`src/rtl/fb_pkg.sv`:
```
// Shared framebuffer definitions: pixel width, write-scheduler state encoding,
// and default VGA 640x480 timing constants used by the engine and scan-out.
package fb_pkg;

  localparam int FB_PIX_W = 4;

  localparam int FB_H_VISIBLE = 640;
  localparam int FB_H_FRONT   = 16;
  localparam int FB_H_SYNC    = 96;
  localparam int FB_H_BACK    = 48;
  localparam int FB_V_VISIBLE = 480;
  localparam int FB_V_FRONT   = 10;
  localparam int FB_V_SYNC    = 2;
  localparam int FB_V_BACK    = 33;

  typedef enum logic [2:0] {
    FB_IDLE     = 3'd0,
    FB_ENTER    = 3'd1,
    FB_SELECT   = 3'd2,
    FB_PTR      = 3'd3,
    FB_ISSUE    = 3'd4,
    FB_WAIT_ACK = 3'd5,
    FB_EXIT     = 3'd6
  } fb_state_e;

  typedef struct packed {
    logic                sof;
    logic [FB_PIX_W-1:0] gray;
  } fb_pix_t;

endpackage

```
`src/rtl/fb_pixel_fifo.sv`:
```
// Synchronous pixel FIFO with occupancy output. The head is read combinationally,
// so a pushed entry is visible one cycle after the push.
module fb_pixel_fifo #(
  parameter  int DEPTH = 16,
  parameter  int WIDTH = 5,
  localparam int AW    = $clog2(DEPTH)
) (
  input  logic             clk,
  input  logic             rst_n,
  input  logic             push,
  input  logic [WIDTH-1:0] push_data,
  input  logic             pop,
  output logic [WIDTH-1:0] head,
  output logic             empty,
  output logic             full,
  output logic [AW:0]      level
);

  logic [WIDTH-1:0] mem [DEPTH];
  logic [AW-1:0]    wr_ptr;
  logic [AW-1:0]    rd_ptr;
  logic [AW:0]      count;
  logic             do_push;
  logic             do_pop;

  assign empty   = (count == '0);
  assign full    = (count == (AW+1)'(DEPTH));
  assign level   = count;
  assign head    = mem[rd_ptr];
  assign do_push = push & ~full;
  assign do_pop  = pop & ~empty;

  always_ff @(posedge clk or negedge rst_n) begin
    if (!rst_n) begin
      wr_ptr <= '0;
      rd_ptr <= '0;
      count  <= '0;
    end else begin
      if (do_push) wr_ptr <= wr_ptr + 1'b1;
      if (do_pop)  rd_ptr <= rd_ptr + 1'b1;
      if (do_push && !do_pop)      count <= count + 1'b1;
      else if (do_pop && !do_push) count <= count - 1'b1;
    end
  end

  always_ff @(posedge clk) begin
    if (do_push) mem[wr_ptr] <= push_data;
  end

endmodule

```
`src/rtl/fb_write_scheduler.sv`:
```
// Buffers engine pixels and writes them to the framebuffer only inside the
// v-blank window, so RAM writes never collide with VGA scan-out reads.
module fb_write_scheduler import fb_pkg::*; #(
  parameter  int FIFO_DEPTH    = 16,
  parameter  int WINDOW_CYCLES = 34000,
  parameter  int GUARD_CYCLES  = 64,
  parameter  int ACK_TIMEOUT   = 31,
  localparam int LVL_W         = $clog2(FIFO_DEPTH) + 1
) (
  input  logic                clk,
  input  logic                rst_n,
  input  logic                v_sync,
  input  logic                pix_valid,
  input  logic                pix_sof,
  input  logic [FB_PIX_W-1:0] pix_gray,
  output logic                pix_ready,
  output logic                write_mode,
  output logic                reset_write_ptr,
  output logic                write_data,
  output logic [FB_PIX_W-1:0] write_data_in,
  input  logic                wrote_data,
  output logic [LVL_W-1:0]    fifo_level,
  output logic                ack_error,
  output fb_state_e           dbg_state
);

  localparam int WIN_W = $clog2(WINDOW_CYCLES + 1);
  localparam int TMO_W = $clog2(2 * ACK_TIMEOUT + 1);
  localparam logic [WIN_W-1:0] WIN_LOAD   = WIN_W'(WINDOW_CYCLES);
  localparam logic [WIN_W-1:0] GUARD_V    = WIN_W'(GUARD_CYCLES);
  localparam logic [TMO_W-1:0] ENTER_LAST = TMO_W'(2 * ACK_TIMEOUT - 1);
  localparam logic [TMO_W-1:0] ACK_LAST   = TMO_W'(ACK_TIMEOUT - 1);
  localparam logic [TMO_W-1:0] EXIT_LAST  = TMO_W'(1);

  fb_state_e                state;
  fb_state_e                state_next;
  logic [TMO_W-1:0]         wait_ctr;
  logic [WIN_W-1:0]         win_ctr;
  logic                     win_open;
  logic                     vs_q;
  logic                     vs_rise;
  logic                     set_err;
  logic                     write_mode_q;
  logic [FB_PIX_W-1:0]      data_q;
  fb_pix_t                  head;
  logic                     fifo_empty;
  logic                     fifo_full;
  logic                     push;

  assign pix_ready = ~fifo_full;
  assign push      = pix_valid & pix_ready;

  fb_pixel_fifo #(
    .DEPTH (FIFO_DEPTH),
    .WIDTH ($bits(fb_pix_t))
  ) u_fifo (
    .clk       (clk),
    .rst_n     (rst_n),
    .push      (push),
    .push_data ({pix_sof, pix_gray}),
    .pop       (write_data),
    .head      (head),
    .empty     (fifo_empty),
    .full      (fifo_full),
    .level     (fifo_level)
  );

  // Window counter reloads on every v_sync rise, even mid-transfer.
  assign vs_rise  = v_sync & ~vs_q;
  assign win_open = (win_ctr > GUARD_V);

  always_ff @(posedge clk or negedge rst_n) begin
    if (!rst_n) begin
      vs_q    <= 1'b0;
      win_ctr <= '0;
    end else begin
      vs_q <= v_sync;
      if (vs_rise)              win_ctr <= WIN_LOAD;
      else if (win_ctr != '0)   win_ctr <= win_ctr - 1'b1;
    end
  end

  always_comb begin
    state_next = state;
    set_err    = 1'b0;
    case (state)
      FB_IDLE:     if (vs_rise && !fifo_empty) state_next = FB_ENTER;
      FB_ENTER: begin
        if (wrote_data) state_next = FB_SELECT;
        else if (wait_ctr == ENTER_LAST) begin
          state_next = FB_EXIT;
          set_err    = 1'b1;
        end
      end
      FB_SELECT: begin
        if (fifo_empty || !win_open) state_next = FB_EXIT;
        else if (head.sof)           state_next = FB_PTR;
        else                         state_next = FB_ISSUE;
      end
      FB_PTR:      state_next = FB_ISSUE;
      FB_ISSUE:    state_next = FB_WAIT_ACK;
      FB_WAIT_ACK: begin
        if (wrote_data) state_next = FB_SELECT;
        else if (wait_ctr == ACK_LAST) begin
          state_next = FB_EXIT;
          set_err    = 1'b1;
        end
      end
      FB_EXIT:     if (wait_ctr == EXIT_LAST) state_next = FB_IDLE;
      default:     state_next = FB_IDLE;
    endcase
  end

  // wait_ctr counts cycles spent in the current state.
  always_ff @(posedge clk or negedge rst_n) begin
    if (!rst_n) begin
      state        <= FB_IDLE;
      wait_ctr     <= '0;
      write_mode_q <= 1'b0;
      ack_error    <= 1'b0;
      data_q       <= '0;
    end else begin
      state <= state_next;
      if (state_next != state) wait_ctr <= '0;
      else if (wait_ctr != '1) wait_ctr <= wait_ctr + 1'b1;
      write_mode_q <= state_next inside {FB_ENTER, FB_SELECT, FB_PTR, FB_ISSUE, FB_WAIT_ACK};
      if (set_err) ack_error <= 1'b1;
      if (state == FB_ISSUE) data_q <= head.gray;
    end
  end

  assign write_mode      = write_mode_q;
  assign write_data      = (state == FB_ISSUE);
  assign reset_write_ptr = (state == FB_PTR);
  assign write_data_in   = write_data ? head.gray : data_q;
  assign dbg_state       = state;

endmodule

```
`config.mk`:
```
export PLATFORM = ihp-sg13g2
export DESIGN_NAME = fb_write_scheduler
export DESIGN_NICKNAME = d
export VERILOG_FILES = /design/src/rtl/fb_pkg.sv /design/src/rtl/fb_pixel_fifo.sv /design/src/rtl/fb_write_scheduler.sv
export SDC_FILE = /design/constraint.sdc
export NUM_CORES = 1
export LEC_CHECK = 0
export BUFFER_PORTS_ARGS = -buffer_cell sg13g2_buf_2
export CAP_MARGIN = 15
export CORE_ASPECT_RATIO = 1.75
export CORE_MARGIN = 20
export CORE_UTILIZATION = 35
export CTS_BUF_LIST = sg13g2_buf_4 sg13g2_buf_8
export CTS_CLUSTER_SIZE = 8
export DETAILED_ROUTE_END_ITERATION = 16
export PLACE_DENSITY = 0.54
export SYNTH_ARGS = -nofsm -noshare
export SYNTH_HDL_FRONTEND = slang
export SYNTH_SLANG_ARGS = --single-unit
```
`constraint.sdc`:
```
create_clock -name clk -period 1.25 [get_ports clk]
set_input_delay 0.0625 -clock clk [delete_from_list [all_inputs] [get_ports clk]]
set_output_delay 0.0625 -clock clk [all_outputs]
set_load 0.005 [all_outputs]
```
After elaboration in Yosys (flattened, before gate mapping). Memory sizes are Yosys's and may differ from the RTL's. Cells that the tools add are included.

Logic and storage cells: 80. Register bits after elaboration: 45. RAM bits: 80. Memories: 1. Bits of input ports: 10.

Memories: u_fifo.mem (depth 16, bits a word 5, rd ports 1, clocked after Yosys merged registers in 0, write ports 1, RTL line fb_pixel_fifo.sv:19) `logic [WIDTH-1:0] mem [DEPTH];`.

Reductions and logical operators: 15. Bitwise operators: 7. Multiplexer cells: 23. Equality and inequality tests: 17. Add/sub/neg operators: 6. $lt $le $gt $ge: 1.

Operators with widths (number): 16-bit two-way mux (2); 3-bit two-way mux (8); 3-bit case mux with 7 select lines (1); 16-bit by 7-bit greater-than comparator with 1-bit output (second input constant) (1); 16-bit nonzero test (1); 16-bit by 1-bit subtractor with 16-bit output (second input constant) (1); 3-bit == test (second input constant) (5); 3-bit by 2-bit == test with 1-bit output (second input constant) (4); 6-bit two-way mux (2); 5-bit two-way mux (2); 4-bit by 1-bit adder with 4-bit output (second input constant) (2); 6-bit by 1-bit adder with 6-bit output (second input constant) (1); 3-bit by 1-bit == test with 1-bit output (second input constant) (2); 6-bit by 1-bit == test with 1-bit output (second input constant) (1); 6-bit by 5-bit == test with 1-bit output (second input constant) (1); 6-bit == test (second input constant) (1); 1-bit two-way mux (6); 6-bit != test (second input constant) (1); 2-bit nonzero test (3); 5-bit by 1-bit adder with 5-bit output (second input constant) (1); 5-bit == test (second input constant) (1); 5-bit zero test (1); 5-bit nonzero test (1); 5-bit by 1-bit subtractor with 5-bit output (second input constant) (1); other kinds (9) (19).

Logic depth before layout (Yosys ltp). Gate-level depths: netlist (run 1).

Word-level depth: 8. Mapped depth: 9. Depth with buffers taken out: 6.

Hierarchy. From an unflattened synthesis (run 1), not the netlist that was laid out.

Cells, all modules: 530. Area total of the unflattened synthesis: 11307.0 um^2.

Modules (own cells, without submodules): fb_pixel_fifo (sequential area each 4556.0 um^2, area each 8262.6 um^2, cells an instance 350, instances 1); fb_write_scheduler (sequential area each 1567.6 um^2, area each 3044.4 um^2, cells an instance 180, instances 1).

Least setup slack after synthesis (run 1). OpenSTA, ideal clock, no wires.

Path type: flip-flop to flip-flop. From: register u_fifo.count[0], in the netlist u_fifo.level[0]. To: memory u_fifo.mem[14][0]. Clock period less this slack: 1274 ps. Arrival: 1155 ps. Stages on the path, launching flop included: 10. Library setup time: 119 ps. Path slack: -24 ps. Path through: dfrbpq_1 -> buf_8 -> nor4_2 -> a21oi_2 -> nor2b_1 -> and2_1 -> buf_4 -> and3_2 -> buf_8 -> mux2_1.

Word-level cells in the longest chain between the ends: 6.

Ends and longest elaborated chain: start: declaration (RTL line fb_pixel_fifo.sv:22) `logic [AW:0] count;`; start signal: assignment (RTL line fb_pixel_fifo.sv:41) `if (do_push && !do_pop) count <= count + 1'b1;`; start signal: assignment (RTL line fb_pixel_fifo.sv:42) `else if (do_pop && !do_push) count <= count - 1'b1;`; 5-bit == test * (RTL line fb_pixel_fifo.sv:27) `assign full = (count == (AW+1)'(DEPTH));`; 1-bit NOT * (RTL line fb_pixel_fifo.sv:30, fb_write_scheduler.sv:50); 1-bit AND (RTL line fb_write_scheduler.sv:51) `assign push = pix_valid & pix_ready;`; 1-bit AND * (RTL line fb_pixel_fifo.sv:30) `assign do_push = push & ~full;`; 1-bit two-way mux * (RTL line fb_pixel_fifo.sv:47) `if (do_push) mem[wr_ptr] <= push_data;`; 1-bit two-way mux (implied by the code) * (RTL line fb_pixel_fifo.sv:47); end: declaration (RTL line fb_pixel_fifo.sv:19).

Every way passes the cells marked *; elsewhere a longest branch is shown, timed or not.

Final worst setup path (run 1).
From: register u_fifo.rd_ptr[0]. To: output port write_data_in[0].

Word-level cells in the longest chain between the ends: 2.

Ends and longest elaborated chain: start: declaration (RTL line fb_pixel_fifo.sv:21) `logic [AW-1:0] rd_ptr;`; start signal: assignment (RTL line fb_pixel_fifo.sv:40) `if (do_pop) rd_ptr <= rd_ptr + 1'b1;`; memory 16 x 5 bit; 4-bit two-way mux; end: declaration (RTL line fb_write_scheduler.sv:20) `output logic [FB_PIX_W-1:0] write_data_in,`.

No other way between the ends.

==> results of run 1 <==
## kinds of logic after synthesis
logic type	count (synthesis)	share of synthesized area [%]
and+or+nand+nor	145	12.2
DFF	125	55.4
muxes	112	22.2
buffers and inverters	49	3.89
AOI/OAI and AO/OA	46	4.12
xor gates and xnor gates	17	2.23
other	1	0.0656
## cell usage in the layout, fill, tap and decap left out, types with 11 or more instances in the layout
cell type        count
sg13g2_nor2_1       13
sg13g2_o21ai_1      16
sg13g2_tiehi        80
sg13g2_nand3_1      18
sg13g2_dfrbpq_1    119
sg13g2_buf_2        36
sg13g2_buf_1        62
sg13g2_xnor2_1      11
sg13g2_and2_1       16
sg13g2_mux2_1       89
sg13g2_mux4_1       21
sg13g2_a21oi_1      20
sg13g2_buf_8        63
sg13g2_nand2_1      27
sg13g2_nor2b_1      11
## stage by stage
step / area (um^2) / hold slack, ps / power, mW / cells
2_1_floorplan: 11600 / 94.7 / 11.5 / 574
3_3_place_gp: 12200 / 169 / 12.7 / 633
4_1_cts: 13500 / 4.92 / 17.2 / 694
3_5_place_dp: 12200 / 173 / 12.8 / 633
6_report: 13800 / 21.4 / 17.2 / 706
5_1_grt: 13800 / 0.143 / 17.9 / 706
## power by group
group	internal (mW)	total (mW)	switching [mW]
logic	2.72	4.55	1.83
clock network	2.87	4.18	1.32
registers	7.75	8.45	0.708
total	13.3	17.2	3.86
## timing repair
item,in CTS,in global routing
resized for setup,12,27
pin swaps,6,15
setup endpoints to repair,23,78
hold buffers,5,0
endpoints found under the hold margin,8,0
setup buffers,4,12
## layer usage
metal   global-route usage [%]  vias up  wire [um]
Metal1                       -     2221          -
Metal4                       0        0        272
Metal5                       0        -          0
Metal2                    16.9     1879      12900
Metal3                    6.98       46       6850
## cell type report
class | count | area, um^2
tie | 80 | 581
clock buffer | 49 | 1160
sequential | 125 | 6130
clock inverter | 3 | 16.3
inverter | 8 | 45.4
fill | 1814 | 17100
multi-input combinational | 320 | 4580
timing repair buffer | 121 | 1250
## sequential cells by signal, indices dropped and copies added, names as in the netlist
signal and flops:
ack_error 1, u_fifo.mem 80, wait_ctr 6, u_fifo.level 5, dbg_state 3, u_fifo.rd_ptr 4
win_ctr 16, data_q 4, vs_q 1, write_mode 1, u_fifo.wr_ptr 4
## how the worst max path moves through the flow
stage                      from                end  slack (ps)
2_1_floorplan   u_fifo.level[2]  u_fifo.mem[14][0]         -20
3_3_place_gp    u_fifo.level[2]   u_fifo.mem[4][1]         -40
3_5_place_dp    u_fifo.level[2]   u_fifo.mem[4][2]         -50
4_1_cts        u_fifo.rd_ptr[0]   write_data_in[2]        -200
5_1_grt        u_fifo.rd_ptr[0]   write_data_in[2]        -260
6_report       u_fifo.rd_ptr[0]   write_data_in[0]        -160
==> metrics.txt, run 1 <==
# TYPE chip_impl_metric gauge
chip_impl_info{name="status",value="finished with violations"} 1
chip_impl_info{name="violations",value="fanout limit, setup timing"} 1
chip_impl_metric{name="skew",unit="ps"} 5.69
chip_impl_metric{name="fanout_violations",unit=""} 1
chip_impl_metric{name="initial_cell_density_of_the_core",unit="%"} 35.8
chip_impl_metric{name="timing.critical_path.fanout_max",unit=""} 4
chip_impl_info{name="synth.largest_area_cell",value="sg13g2_dfrbpq_1"} 1
chip_impl_metric{name="first_global_vias",unit=""} 4294
chip_impl_metric{name="cts.sinks",unit=""} 125
chip_impl_metric{name="data_required_time_at_the_worst_endpoint",unit="ps"} 1190
chip_impl_metric{name="max-cap-violations",unit=""} 0
chip_impl_info{name="worst_path_most_repeated_cell",value="sg13g2_buf_8"} 1
chip_impl_metric{name="synth.yosys.seq_area_share",unit="%"} 55.4
chip_impl_metric{name="syn-cell-area",unit="um^2"} 11100
chip_impl_info{name="cpMaxStageDelayCell",value="sg13g2_dfrbpq_2"} 1
chip_impl_metric{name="vias",unit=""} 4146
chip_impl_metric{name="antenna_found_initial",unit=""} 0
chip_impl_info{name="worst_setup_path_end_kind",value="output pin"} 1
chip_impl_metric{name="place_hpwl",unit="mm"} 15.3
chip_impl_metric{name="grt_start_max_net_pins",unit=""} 17
chip_impl_metric{name="finalHoldViolCount",unit=""} 0
chip_impl_metric{name="initialDrtViolationCount",unit=""} 158
chip_impl_metric{name="portBuffers",unit=""} 26
chip_impl_info{name="worst_r2r_endpoint",value="wait_ctr[5]"} 1
chip_impl_info{name="worst-setup-path-type",value="flip-flop to output pin"} 1
chip_impl_metric{name="detailedPlace.worstSlack",unit="ps"} -53.4
chip_impl_metric{name="drive_gt1_share",unit="%"} 19.8
chip_impl_metric{name="total_of_flip_flops_plus_latches_after_synthesis",unit=""} 125
chip_impl_metric{name="viasPerCell",unit=""} 5.87
chip_impl_metric{name="area_growth_syn_to_layout",unit="%"} 24.4
chip_impl_metric{name="timing.reg2reg.setup_slack",unit="ps"} 10
chip_impl_metric{name="tapCellCount",unit=""} 0
chip_impl_metric{name="htree_levels",unit=""} 5
chip_impl_metric{name="static-leakage-power",unit="nW"} 1160
chip_impl_metric{name="finalCoreUtilization",unit="%"} 44.6
chip_impl_metric{name="dieHeight",unit="um"} 275
chip_impl_info{name="unrepaired_setup_endpoints_after_global_routing",value="true"} 1
chip_impl_info{name="critical_path.reg2reg.startpoint",value="u_fifo.level[2]"} 1
chip_impl_metric{name="count_of_pins_over_their_slew_limit",unit=""} 0
chip_impl_metric{name="post-route-period-util",unit="%"} 113
chip_impl_metric{name="worst-path-stages",unit=""} 7
chip_impl_metric{name="synth_top_area_share",unit="%"} 55.4
chip_impl_metric{name="core-area",unit="um^2"} 30900
chip_impl_metric{name="die-area",unit="um^2"} 48000
chip_impl_metric{name="grt_overflow_total",unit=""} 0
chip_impl_info{name="worst_setup_path_start_kind",value="flip-flop"} 1
chip_impl_metric{name="floorplan.die.width",unit="um"} 174
chip_impl_metric{name="maxSlewHeadroom",unit="%"} 89.8
chip_impl_info{name="synth_most_common_cell",value="sg13g2_dfrbpq_1"} 1
chip_impl_metric{name="layout.nets",unit=""} 715
chip_impl_metric{name="drt_pass1_iterations",unit=""} 4
chip_impl_metric{name="postSynthAreaPerCell",unit="um^2"} 22.3
chip_impl_metric{name="routability_cong",unit=""} 0.465
chip_impl_metric{name="tritoncts.num_buffers",unit=""} 49
chip_impl_metric{name="clock_path_buffers",unit=""} 3
chip_impl_metric{name="wirelength",unit="mm"} 20.1
chip_impl_info{name="clockRootBuffer",value="sg13g2_buf_8"} 1
chip_impl_metric{name="grt_use_total",unit="%"} 5.67
chip_impl_metric{name="period_minus_slack",unit="ps"} 1410
chip_impl_info{name="hold_path.class",value="input pin to async pin"} 1
chip_impl_metric{name="number_of_cells_produced_by_synthesis",unit=""} 495
chip_impl_metric{name="grt_first_pass_wirelength",unit="mm"} 30.4
chip_impl_metric{name="finalSetupViolations",unit=""} 4
chip_impl_metric{name="per_cell_routed_wire_length",unit="um"} 28.4
chip_impl_metric{name="critPathBufInv",unit=""} 3
chip_impl_info{name="top_reg_cell_synth",value="sg13g2_dfrbpq_1"} 1
chip_impl_info{name="clock_tree_from_tritoncts",value="done"} 1
chip_impl_metric{name="drc_errors",unit=""} 0
chip_impl_metric{name="post-route-worst-setup-slack",unit="ps"} -162
chip_impl_metric{name="max_slew.worst_pin.slew",unit="ps"} 257
chip_impl_metric{name="worst_skew_pair.late_latency",unit="ps"} 300
chip_impl_metric{name="arrival",unit="ps"} 1350
chip_impl_metric{name="ys.warnings.count",unit=""} 1
chip_impl_metric{name="worst_reg_to_reg_path_cell_count",unit=""} 8
chip_impl_info{name="post_synth_main_area_contributors",value="sg13g2_dfrbpq_1 55%, sg13g2_mux2_1 15%, sg13g2_mux4_1 7.2%"} 1
chip_impl_metric{name="slowest_delay",unit="ps"} 220
chip_impl_metric{name="insertedDiodeCount",unit=""} 0
chip_impl_metric{name="route.antenna.remaining_nets",unit=""} 0
chip_impl_metric{name="power.density",unit="nW/um^2"} 1250
chip_impl_metric{name="vdd_drop_max",unit="mV"} 18.0
chip_impl_metric{name="fmax",unit="GHz"} 0.708
chip_impl_metric{name="fin_tns_setup",unit="ps"} -615
chip_impl_metric{name="worst_setup_hold_path_clk_slew",unit="ps"} 20
chip_impl_info{name="path_delay_family",value="multiplexers"} 1
chip_impl_info{name="netlist_top_cells_count",value="125 x sg13g2_dfrbpq_1, 91 x sg13g2_mux2_1, 31 x sg13g2_nand2_1, 25 x sg13g2_buf_1, 21 x sg13g2_mux4_1"} 1
chip_impl_metric{name="ys_types",unit=""} 35
chip_impl_metric{name="core.rowCount",unit=""} 61
chip_impl_info{name="timing.critical_path.cells",value="buf_8 -> buf_8 -> mux4_1 -> mux2_1 -> nand2_1 -> nand3_1 -> buf_2"} 1
chip_impl_metric{name="io-pin-count",unit=""} 27
Note: power is estimated with default switching activity, not from simulation.
==> run 2, diff against run 1 <==
--- a/config.mk
+++ b/config.mk
@@ -13,7 +13,9 @@
 export CTS_BUF_LIST = sg13g2_buf_4 sg13g2_buf_8
 export CTS_CLUSTER_SIZE = 8
 export DETAILED_ROUTE_END_ITERATION = 16
+export GPL_ROUTABILITY_DRIVEN = 0
 export PLACE_DENSITY = 0.54
+export SLEW_MARGIN = 30
 export SYNTH_ARGS = -nofsm -noshare
 export SYNTH_HDL_FRONTEND = slang
 export SYNTH_SLANG_ARGS = --single-unit
==> constraint.sdc (replaced) <==
create_clock -name clk -period 1.2 [get_ports clk]
set_input_delay 0.06 -clock clk [delete_from_list [all_inputs] [get_ports clk]]
set_output_delay 0.06 -clock clk [all_outputs]
set_load 0.005 [all_outputs]
==> run 2 against run 1 <==
The flow still finishes with violations (fanout limit, setup timing). Clock-buffer cell count unchanged. Clock power increased by 5.3%. Critical path type unchanged. Register-to-register slack got worse by 20 ps. Core utilization increased by 0.69 points. Sequential share of layout area decreased by 0.63 points.
==> metrics.txt, run 2 (same netlist as run 1, synthesis figures left out) <==
# TYPE chip_impl_metric gauge
chip_impl_metric{name="static-leakage-power",unit="nW"} 1150
chip_impl_info{name="status",value="finished with violations"} 1
chip_impl_metric{name="period_minus_slack",unit="ps"} 1420
chip_impl_info{name="violations",value="fanout limit, setup timing"} 1
chip_impl_metric{name="arrival",unit="ps"} 1360
chip_impl_metric{name="number_of_flip_flops_in_the_largest_register",unit=""} 80
chip_impl_metric{name="area_growth_syn_to_layout",unit="%"} 26.3
chip_impl_metric{name="drc_errors",unit=""} 0
chip_impl_metric{name="cts.sinks",unit=""} 125
chip_impl_info{name="most_frequent_standard_cell_in_the_layout_excluding_fill_and_tap_cells",value="sg13g2_dfrbpq_1"} 1
chip_impl_metric{name="max-cap-violations",unit=""} 0
chip_impl_metric{name="post-route-period-util",unit="%"} 118
chip_impl_metric{name="route.antenna.remaining_nets",unit=""} 0
chip_impl_metric{name="timing.critical_path.fanout_max",unit=""} 7
chip_impl_metric{name="clock_path_buffers",unit=""} 3
chip_impl_metric{name="finalSetupViolations",unit=""} 6
chip_impl_metric{name="grt_start_max_net_pins",unit=""} 17
chip_impl_metric{name="first_global_vias",unit=""} 4524
chip_impl_metric{name="layout.nets",unit=""} 726
chip_impl_metric{name="worst_setup_hold_path_clk_slew",unit="ps"} 20
chip_impl_metric{name="skew",unit="ps"} 5.29
chip_impl_info{name="timing.hold.worst.start",value="pix_gray[0]"} 1
chip_impl_metric{name="tritoncts.num_buffers",unit=""} 49
chip_impl_metric{name="htree_levels",unit=""} 5
chip_impl_info{name="clockRootBuffer",value="sg13g2_buf_8"} 1
chip_impl_metric{name="vias",unit=""} 4248
chip_impl_metric{name="count_of_pins_over_their_slew_limit",unit=""} 0
chip_impl_metric{name="worst_skew_pair.late_latency",unit="ps"} 300
chip_impl_info{name="hold_path.class",value="input pin to flip-flop"} 1
chip_impl_metric{name="antenna_found_initial",unit=""} 0
chip_impl_metric{name="finalHoldViolCount",unit=""} 0
chip_impl_info{name="worst_setup_path_end_kind",value="output pin"} 1
chip_impl_info{name="critical_path.reg2reg.startpoint",value="u_fifo.level[2]"} 1
chip_impl_metric{name="wirelength",unit="mm"} 20.3
chip_impl_info{name="worst_setup_path_start_kind",value="flip-flop"} 1
chip_impl_metric{name="grt_first_pass_wirelength",unit="mm"} 31.5
chip_impl_info{name="timing.critical_path.from",value="u_fifo.rd_ptr[0]"} 1
chip_impl_metric{name="fanout_violations",unit=""} 1
chip_impl_metric{name="viasPerCell",unit=""} 5.92
chip_impl_metric{name="timing.reg2reg.setup_slack",unit="ps"} -10
chip_impl_info{name="worst-setup-path-type",value="flip-flop to output pin"} 1
chip_impl_metric{name="core.rowCount",unit=""} 61
chip_impl_metric{name="per_cell_routed_wire_length",unit="um"} 28.3
chip_impl_metric{name="vdd_drop_max",unit="mV"} 9.42
chip_impl_metric{name="drt_pass1_iterations",unit=""} 4
chip_impl_metric{name="insertedDiodeCount",unit=""} 0
chip_impl_metric{name="io-pin-count",unit=""} 27
chip_impl_metric{name="fmax",unit="GHz"} 0.704
chip_impl_metric{name="initial_cell_density_of_the_core",unit="%"} 35.8
chip_impl_info{name="registers.top_by_ff_count",value="u_fifo.mem"} 1
chip_impl_metric{name="core-area",unit="um^2"} 30900
chip_impl_info{name="final_cell_mix",value="115 x sg13g2_dfrbpq_1, 90 x sg13g2_mux2_1, 80 x sg13g2_tiehi, 67 x sg13g2_buf_8, 66 x sg13g2_buf_1"} 1
chip_impl_metric{name="floorplan.die.width",unit="um"} 174
chip_impl_metric{name="maxSlewHeadroom",unit="%"} 90.0
chip_impl_metric{name="grt_overflow_total",unit=""} 0
chip_impl_info{name="unrepaired_setup_endpoints_after_global_routing",value="true"} 1
chip_impl_metric{name="initialDrtViolationCount",unit=""} 205
chip_impl_metric{name="drive_gt1_share",unit="%"} 22.5
chip_impl_metric{name="finalHoldWorstSlack",unit="ps"} 33.2
chip_impl_metric{name="dieHeight",unit="um"} 275
chip_impl_metric{name="tapCellCount",unit=""} 0
chip_impl_metric{name="portBuffers",unit=""} 26
chip_impl_metric{name="fin_tns_setup",unit="ps"} -836
chip_impl_metric{name="data_required_time_at_the_worst_endpoint",unit="ps"} 1140
chip_impl_metric{name="power.density",unit="nW/um^2"} 1290
chip_impl_metric{name="die-area",unit="um^2"} 48000
chip_impl_info{name="clock_tree_from_tritoncts",value="done"} 1
chip_impl_metric{name="grt_use_total",unit="%"} 5.84
chip_impl_info{name="reg.largest.list",value="u_fifo.mem (80), win_ctr (16), wait_ctr (6)"} 1
chip_impl_metric{name="post-route-worst-setup-slack",unit="ps"} -221
chip_impl_metric{name="max_slew.worst_pin.slew",unit="ps"} 250
chip_impl_metric{name="place_hpwl",unit="mm"} 15.2
run 2: through the flow:
| stage | setup WS (ps) | power (mW) | cell area (um^2) | std cells | util [%] |
|---|---|---|---|---|---|
| finish | -221 | 18.1 | 14000 | 717 | 45.2 |
| global route | -319 | 18.9 | 14000 | 717 | 45.2 |
| CTS | -258 | 18.0 | 13700 | 701 | 44.3 |
| detailed placement | -29.7 | 13.4 | 12300 | 639 | 40.0 |
| global placement | -18.9 | 13.3 | 12300 | 639 | 40.0 |
| floorplan | -62.9 | 12.0 | 11700 | 574 | - |
run 2: final cells by class:
class                           instances  area [um^2]
Fill cell                            1784        16900
Tie cell                               80          581
Inverter                                8         45.4
Timing Repair Buffer                  132         1410
Sequential cell                       125         6140
Multi-Input combinational cell        320         4620
Clock buffer                           49         1160
Clock inverter                          3         16.3
run 2: final timing paths:
check / to / cells after the start
setup reg to reg: wait_ctr[5] / 8
hold reg to reg: ack_error / 1
hold / removal: u_fifo.mem[10][0] / 2
max in group asynchronous: win_ctr[12] / 4
setup / recovery: write_data_in[2] / 7
min in group asynchronous: u_fifo.level[3] / 2
run 2: metal layers:
metal	share of wire, %	track usage, %	up-vias	wire length, um
Metal1	-	-	2246	-
Metal2	62	16.6	1926	12600
Metal3	35	7.53	74	7080
Metal4	3.0	0.363	2	614
Metal5	0.094	0	-	19
run 2: power breakdown:
group | internal (mW) | total (mW) | switching [mW]
Combinational | 2.92 | 4.88 | 1.96
Clock | 2.99 | 4.40 | 1.41
Sequential | 8.08 | 8.78 | 0.705
Total | 14.0 | 18.1 | 4.08
run 2: worst max-delay path, cell delays in order (launching register included):
cell and delay [ps]:
sg13g2_dfrbpq_2 210, sg13g2_buf_8 110, sg13g2_buf_16 90, sg13g2_mux4_1 230, sg13g2_mux2_1 130, sg13g2_nand3_1 50
sg13g2_nand3_1 130, sg13g2_buf_2 120
run 2: timing repair:
action | in CTS | in global routing
setup buffers | 7 | 16
hold buffers | 3 | 1
setup endpoints to repair | 19 | 111
pin swaps | 6 | 20
endpoints found under the hold margin | 8 | 1
gates resized for setup | 9 | 45
==> run 3, diff against run 2 <==
--- a/config.mk
+++ b/config.mk
@@ -18,4 +18,5 @@
 export SLEW_MARGIN = 30
 export SYNTH_ARGS = -nofsm -noshare
 export SYNTH_HDL_FRONTEND = slang
+export SYNTH_HIERARCHICAL = 1
 export SYNTH_SLANG_ARGS = --single-unit
==> constraint.sdc (replaced) <==
create_clock -name clk -period 1.3 [get_ports clk]
set_input_delay 0.065 -clock clk [delete_from_list [all_inputs] [get_ports clk]]
set_output_delay 0.065 -clock clk [all_outputs]
set_load 0.005 [all_outputs]
==> run 3 against run 2 <==
The run still ends with fanout limit, setup timing unresolved. Clock power decreased by 7.7%. Global-route usage increased by 0.11 points. Hold slack got worse by 6.4 ps. Design area increased by 5.0%. Flip-flop and latch count unchanged. Die area increased by 1.8%.
==> metrics.txt, run 3 <==
# TYPE chip_impl_metric gauge
chip_impl_metric{name="timing.critical_path.fanout_max",unit=""} 5
chip_impl_metric{name="initialDrtViolationCount",unit=""} 246
chip_impl_metric{name="internal_power",unit="mW"} 13.3
chip_impl_metric{name="detailedPlace.worstSlack",unit="ps"} -202
chip_impl_metric{name="core.rowCount",unit=""} 62
chip_impl_info{name="clockRootBuffer",value="sg13g2_buf_8"} 1
chip_impl_metric{name="grt_overflow_total",unit=""} 0
chip_impl_metric{name="critPathBufInv",unit=""} 3
chip_impl_metric{name="grt_first_pass_wirelength",unit="mm"} 32.9
chip_impl_metric{name="net-switching-power",unit="mW"} 4.04
chip_impl_info{name="post_synth_main_area_contributors",value="sg13g2_dfrbpq_1 54%, sg13g2_mux2_1 14%, sg13g2_mux4_1 6.1%"} 1
chip_impl_metric{name="finish.instance_area",unit="um^2"} 14700
chip_impl_metric{name="fmax",unit="GHz"} 0.673
chip_impl_metric{name="worst_skew_pair.late_latency",unit="ps"} 300
chip_impl_info{name="clock_tree_from_tritoncts",value="done"} 1
chip_impl_metric{name="tritoncts.num_buffers",unit=""} 49
chip_impl_metric{name="post-route-worst-setup-slack",unit="ps"} -185
chip_impl_metric{name="core-area",unit="um^2"} 31700
chip_impl_metric{name="period_minus_slack",unit="ps"} 1480
chip_impl_metric{name="finalHoldViolCount",unit=""} 0
chip_impl_info{name="most_frequent_standard_cell_in_the_layout_excluding_fill_and_tap_cells",value="sg13g2_dfrbpq_1"} 1
chip_impl_metric{name="drc_errors",unit=""} 0
chip_impl_metric{name="max_slew.worst_pin.slew",unit="ps"} 239
chip_impl_metric{name="insertedDiodeCount",unit=""} 0
chip_impl_info{name="worst-setup-path-type",value="flip-flop to output pin"} 1
chip_impl_metric{name="vias",unit=""} 4646
chip_impl_metric{name="post-route-period-util",unit="%"} 114
chip_impl_metric{name="max-cap-violations",unit=""} 0
chip_impl_metric{name="placedInstanceArea",unit="um^2"} 12800
chip_impl_metric{name="timing.reg2reg.setup_slack",unit="ps"} -170
chip_impl_metric{name="grt_use_total",unit="%"} 5.95
chip_impl_info{name="unrepaired_setup_endpoints_after_global_routing",value="true"} 1
chip_impl_metric{name="ys.warnings.count",unit=""} 4
chip_impl_info{name="registers.top_by_ff_count",value="u_fifo/mem"} 1
chip_impl_info{name="cpMaxStageDelayCell",value="sg13g2_dfrbpq_2"} 1
chip_impl_metric{name="drive_gt1_share",unit="%"} 22.1
chip_impl_info{name="synth.largest_area_cell",value="sg13g2_dfrbpq_1"} 1
chip_impl_info{name="violations",value="fanout limit, setup timing"} 1
chip_impl_info{name="worst_setup_path_end_kind",value="output pin"} 1
chip_impl_metric{name="per_cell_routed_wire_length",unit="um"} 27.6
chip_impl_metric{name="arrival",unit="ps"} 1420
chip_impl_metric{name="count_of_pins_over_their_slew_limit",unit=""} 0
chip_impl_metric{name="worst_setup_hold_path_clk_slew",unit="ps"} 30
chip_impl_metric{name="die-area",unit="um^2"} 48900
chip_impl_metric{name="p_comb_share",unit="%"} 29.9
chip_impl_metric{name="power.density",unit="nW/um^2"} 1180
chip_impl_metric{name="initial_cell_density_of_the_core",unit="%"} 35.6
chip_impl_info{name="final_cell_mix",value="119 x sg13g2_dfrbpq_1, 86 x sg13g2_mux2_1, 84 x sg13g2_buf_1, 80 x sg13g2_tiehi, 74 x sg13g2_buf_8"} 1
chip_impl_metric{name="postSynthAreaPerCell",unit="um^2"} 21.3
chip_impl_info{name="timing.hold.worst.start",value="pix_gray[1]"} 1
chip_impl_metric{name="vdd_drop_max",unit="mV"} 16.7
chip_impl_metric{name="seqPwrFrac",unit="%"} 46.7
chip_impl_metric{name="drt_pass1_iterations",unit=""} 4
chip_impl_info{name="timing.critical_path.from",value="u_fifo/rd_ptr[0]"} 1
chip_impl_metric{name="syn-cell-area",unit="um^2"} 11300
chip_impl_info{name="status",value="finished with violations"} 1
chip_impl_metric{name="htree_levels",unit=""} 5
chip_impl_metric{name="route.antenna.remaining_nets",unit=""} 0
chip_impl_metric{name="finalSetupViolations",unit=""} 12
chip_impl_metric{name="antenna_found_initial",unit=""} 0
chip_impl_info{name="hold_path.class",value="input pin to flip-flop"} 1
chip_impl_info{name="worst_r2r_endpoint",value="write_mode"} 1
chip_impl_metric{name="data_required_time_at_the_worst_endpoint",unit="ps"} 1240
chip_impl_metric{name="wirelength",unit="mm"} 21.3
chip_impl_metric{name="number_of_flip_flops_in_the_largest_register",unit=""} 80
chip_impl_metric{name="sw_ratio",unit="%"} 23.3
chip_impl_metric{name="slowest_delay",unit="ps"} 200
chip_impl_metric{name="area_growth_syn_to_layout",unit="%"} 29.7
chip_impl_info{name="critical_path.reg2reg.startpoint",value="u_fifo/rd_ptr[0]"} 1
chip_impl_metric{name="maxSlewHeadroom",unit="%"} 90.5
chip_impl_metric{name="grt_start_max_net_pins",unit=""} 17
chip_impl_metric{name="fanout_violations",unit=""} 1
chip_impl_metric{name="number_of_cells_produced_by_synthesis",unit=""} 530
chip_impl_metric{name="total_of_flip_flops_plus_latches_after_synthesis",unit=""} 125
chip_impl_metric{name="cts.sinks",unit=""} 125
chip_impl_metric{name="place_hpwl",unit="mm"} 16.0
chip_impl_info{name="timing.hold.worst_endpoint",value="u_fifo/mem[1][1]"} 1
chip_impl_metric{name="static-leakage-power",unit="nW"} 1170
chip_impl_metric{name="dieHeight",unit="um"} 278
chip_impl_info{name="top_reg_cell_synth",value="sg13g2_dfrbpq_1"} 1
chip_impl_info{name="synth_most_common_cell",value="sg13g2_dfrbpq_1"} 1
chip_impl_info{name="netlist_top_cells_count",value="125 x sg13g2_dfrbpq_1, 86 x sg13g2_mux2_1, 34 x sg13g2_buf_1, 27 x sg13g2_nor2_1, 25 x sg13g2_nor2b_1"} 1
chip_impl_metric{name="dp_cells",unit=""} 690
chip_impl_metric{name="final.fill_count",unit=""} 1838
chip_impl_info{name="timing.critical_path.cells",value="buf_8 -> buf_16 -> mux4_1 -> nor2b_2 -> a21oi_1 -> a221oi_1 -> mux2_1 -> buf_2"} 1
chip_impl_metric{name="fin_tns_setup",unit="ps"} -1670
chip_impl_metric{name="clock_path_buffers",unit=""} 3
chip_impl_info{name="reg.largest.list",value="u_fifo/mem (80), win_ctr (16), wait_ctr (6)"} 1
chip_impl_metric{name="io-pin-count",unit=""} 27
chip_impl_info{name="path_delay_family",value="multiplexers"} 1
chip_impl_metric{name="holdPathStages",unit=""} 2
chip_impl_metric{name="first_global_vias",unit=""} 4747
chip_impl_info{name="worst_setup_path_start_kind",value="flip-flop"} 1
chip_impl_metric{name="synth_top_area_share",unit="%"} 54.2
chip_impl_metric{name="tapCellCount",unit=""} 0
chip_impl_metric{name="portBuffers",unit=""} 26
chip_impl_metric{name="skew",unit="ps"} 6.43
chip_impl_metric{name="final_cell_count_no_fill",unit=""} 773
chip_impl_metric{name="synth.yosys.seq_area_share",unit="%"} 54.2
chip_impl_metric{name="worst_reg_to_reg_path_cell_count",unit=""} 9
chip_impl_metric{name="ys_types",unit=""} 40
chip_impl_metric{name="power.clock.fraction",unit="%"} 23.4
chip_impl_metric{name="floorplan.die.width",unit="um"} 176
chip_impl_metric{name="finalPower",unit="mW"} 17.3
chip_impl_metric{name="layout.nets",unit=""} 781
chip_impl_metric{name="viasPerCell",unit=""} 6.01
-- run 3: worst max-delay path by stage --
stage	to	slack, ps	depth (start not counted)
after CTS	write_data_in[2]	-190	8
final	write_data_in[2]	-180	8
after global placement	write_mode	-160	9
after global routing	write_data_in[2]	-300	8
after floorplan	u_fifo/level[2]	-170	12
after detailed placement	write_mode	-200	9
-- run 3: logic make-up after synthesis --
| logic type | count (synthesis) | share of synthesized area, % |
|---|---|---|
| flip-flops | 125 | 54.2 |
| XOR/XNOR | 17 | 2.18 |
| buffers and inverters | 62 | 4.36 |
| other | 1 | 0.0642 |
| AND/OR/NAND/NOR | 165 | 14.4 |
| multiplexers | 105 | 20.0 |
| AO/OA/AOI/OAI | 55 | 4.83 |
-- run 3: power by group through the flow --
stage                     Sequential [mW]  Clock, mW  Combinational, mW
final                                8.10       4.06               5.18
after global routing                 8.23       4.28               5.61
after CTS                            8.10       4.09               4.95
after detailed placement             8.13          0               4.46
after global placement               8.07          0               4.41
after floorplan                      7.86          0               3.39
-- run 3: layout make-up --
| class | instances | area (um^2) | share of cell area (%) |
|---|---|---|---|
| tie cells | 80 | 581 | 3.96 |
| clock inverters | 4 | 21.8 | 0.148 |
| inverters | 17 | 99.8 | 0.680 |
| repair buffers | 156 | 1860 | 12.7 |
| multi-input cells | 342 | 4820 | 32.8 |
| clock buffers | 49 | 1160 | 7.88 |
| flip-flops and latches | 125 | 6130 | 41.8 |
-- run 3: repair_timing --
| item | CTS | global route |
|---|---|---|
| pin swaps | 8 | 26 |
| hold buffers | 5 | 0 |
| setup buffers | 9 | 21 |
| setup endpoints to repair | 41 | 78 |
| resized for setup | 29 | 31 |
| endpoints found under the hold margin | 14 | 0 |
-- run 3: metrics by stage --
| stage | util (%) | hold slack, ps |
|---|---|---|
| after floorplan | - | 97.2 |
| after global placement | 40.3 | 183 |
| after detailed placement | 40.3 | 185 |
| after CTS | 45.3 | 1.42 |
| after global routing | 46.2 | 5.27 |
| final | 46.2 | 26.8 |
-- run 3: metal layers --
metal / GRT usage, % / routed length (um) / part of all wire [%] / vias up
Metal2: 17.7 / 13200 / 62 / 2128
Metal1: - / - / - / 2424
Metal5: 0 / 0 / 0 / -
Metal3: 7.31 / 7460 / 35 / 94
Metal4: 0.0554 / 670 / 3.1 / 0
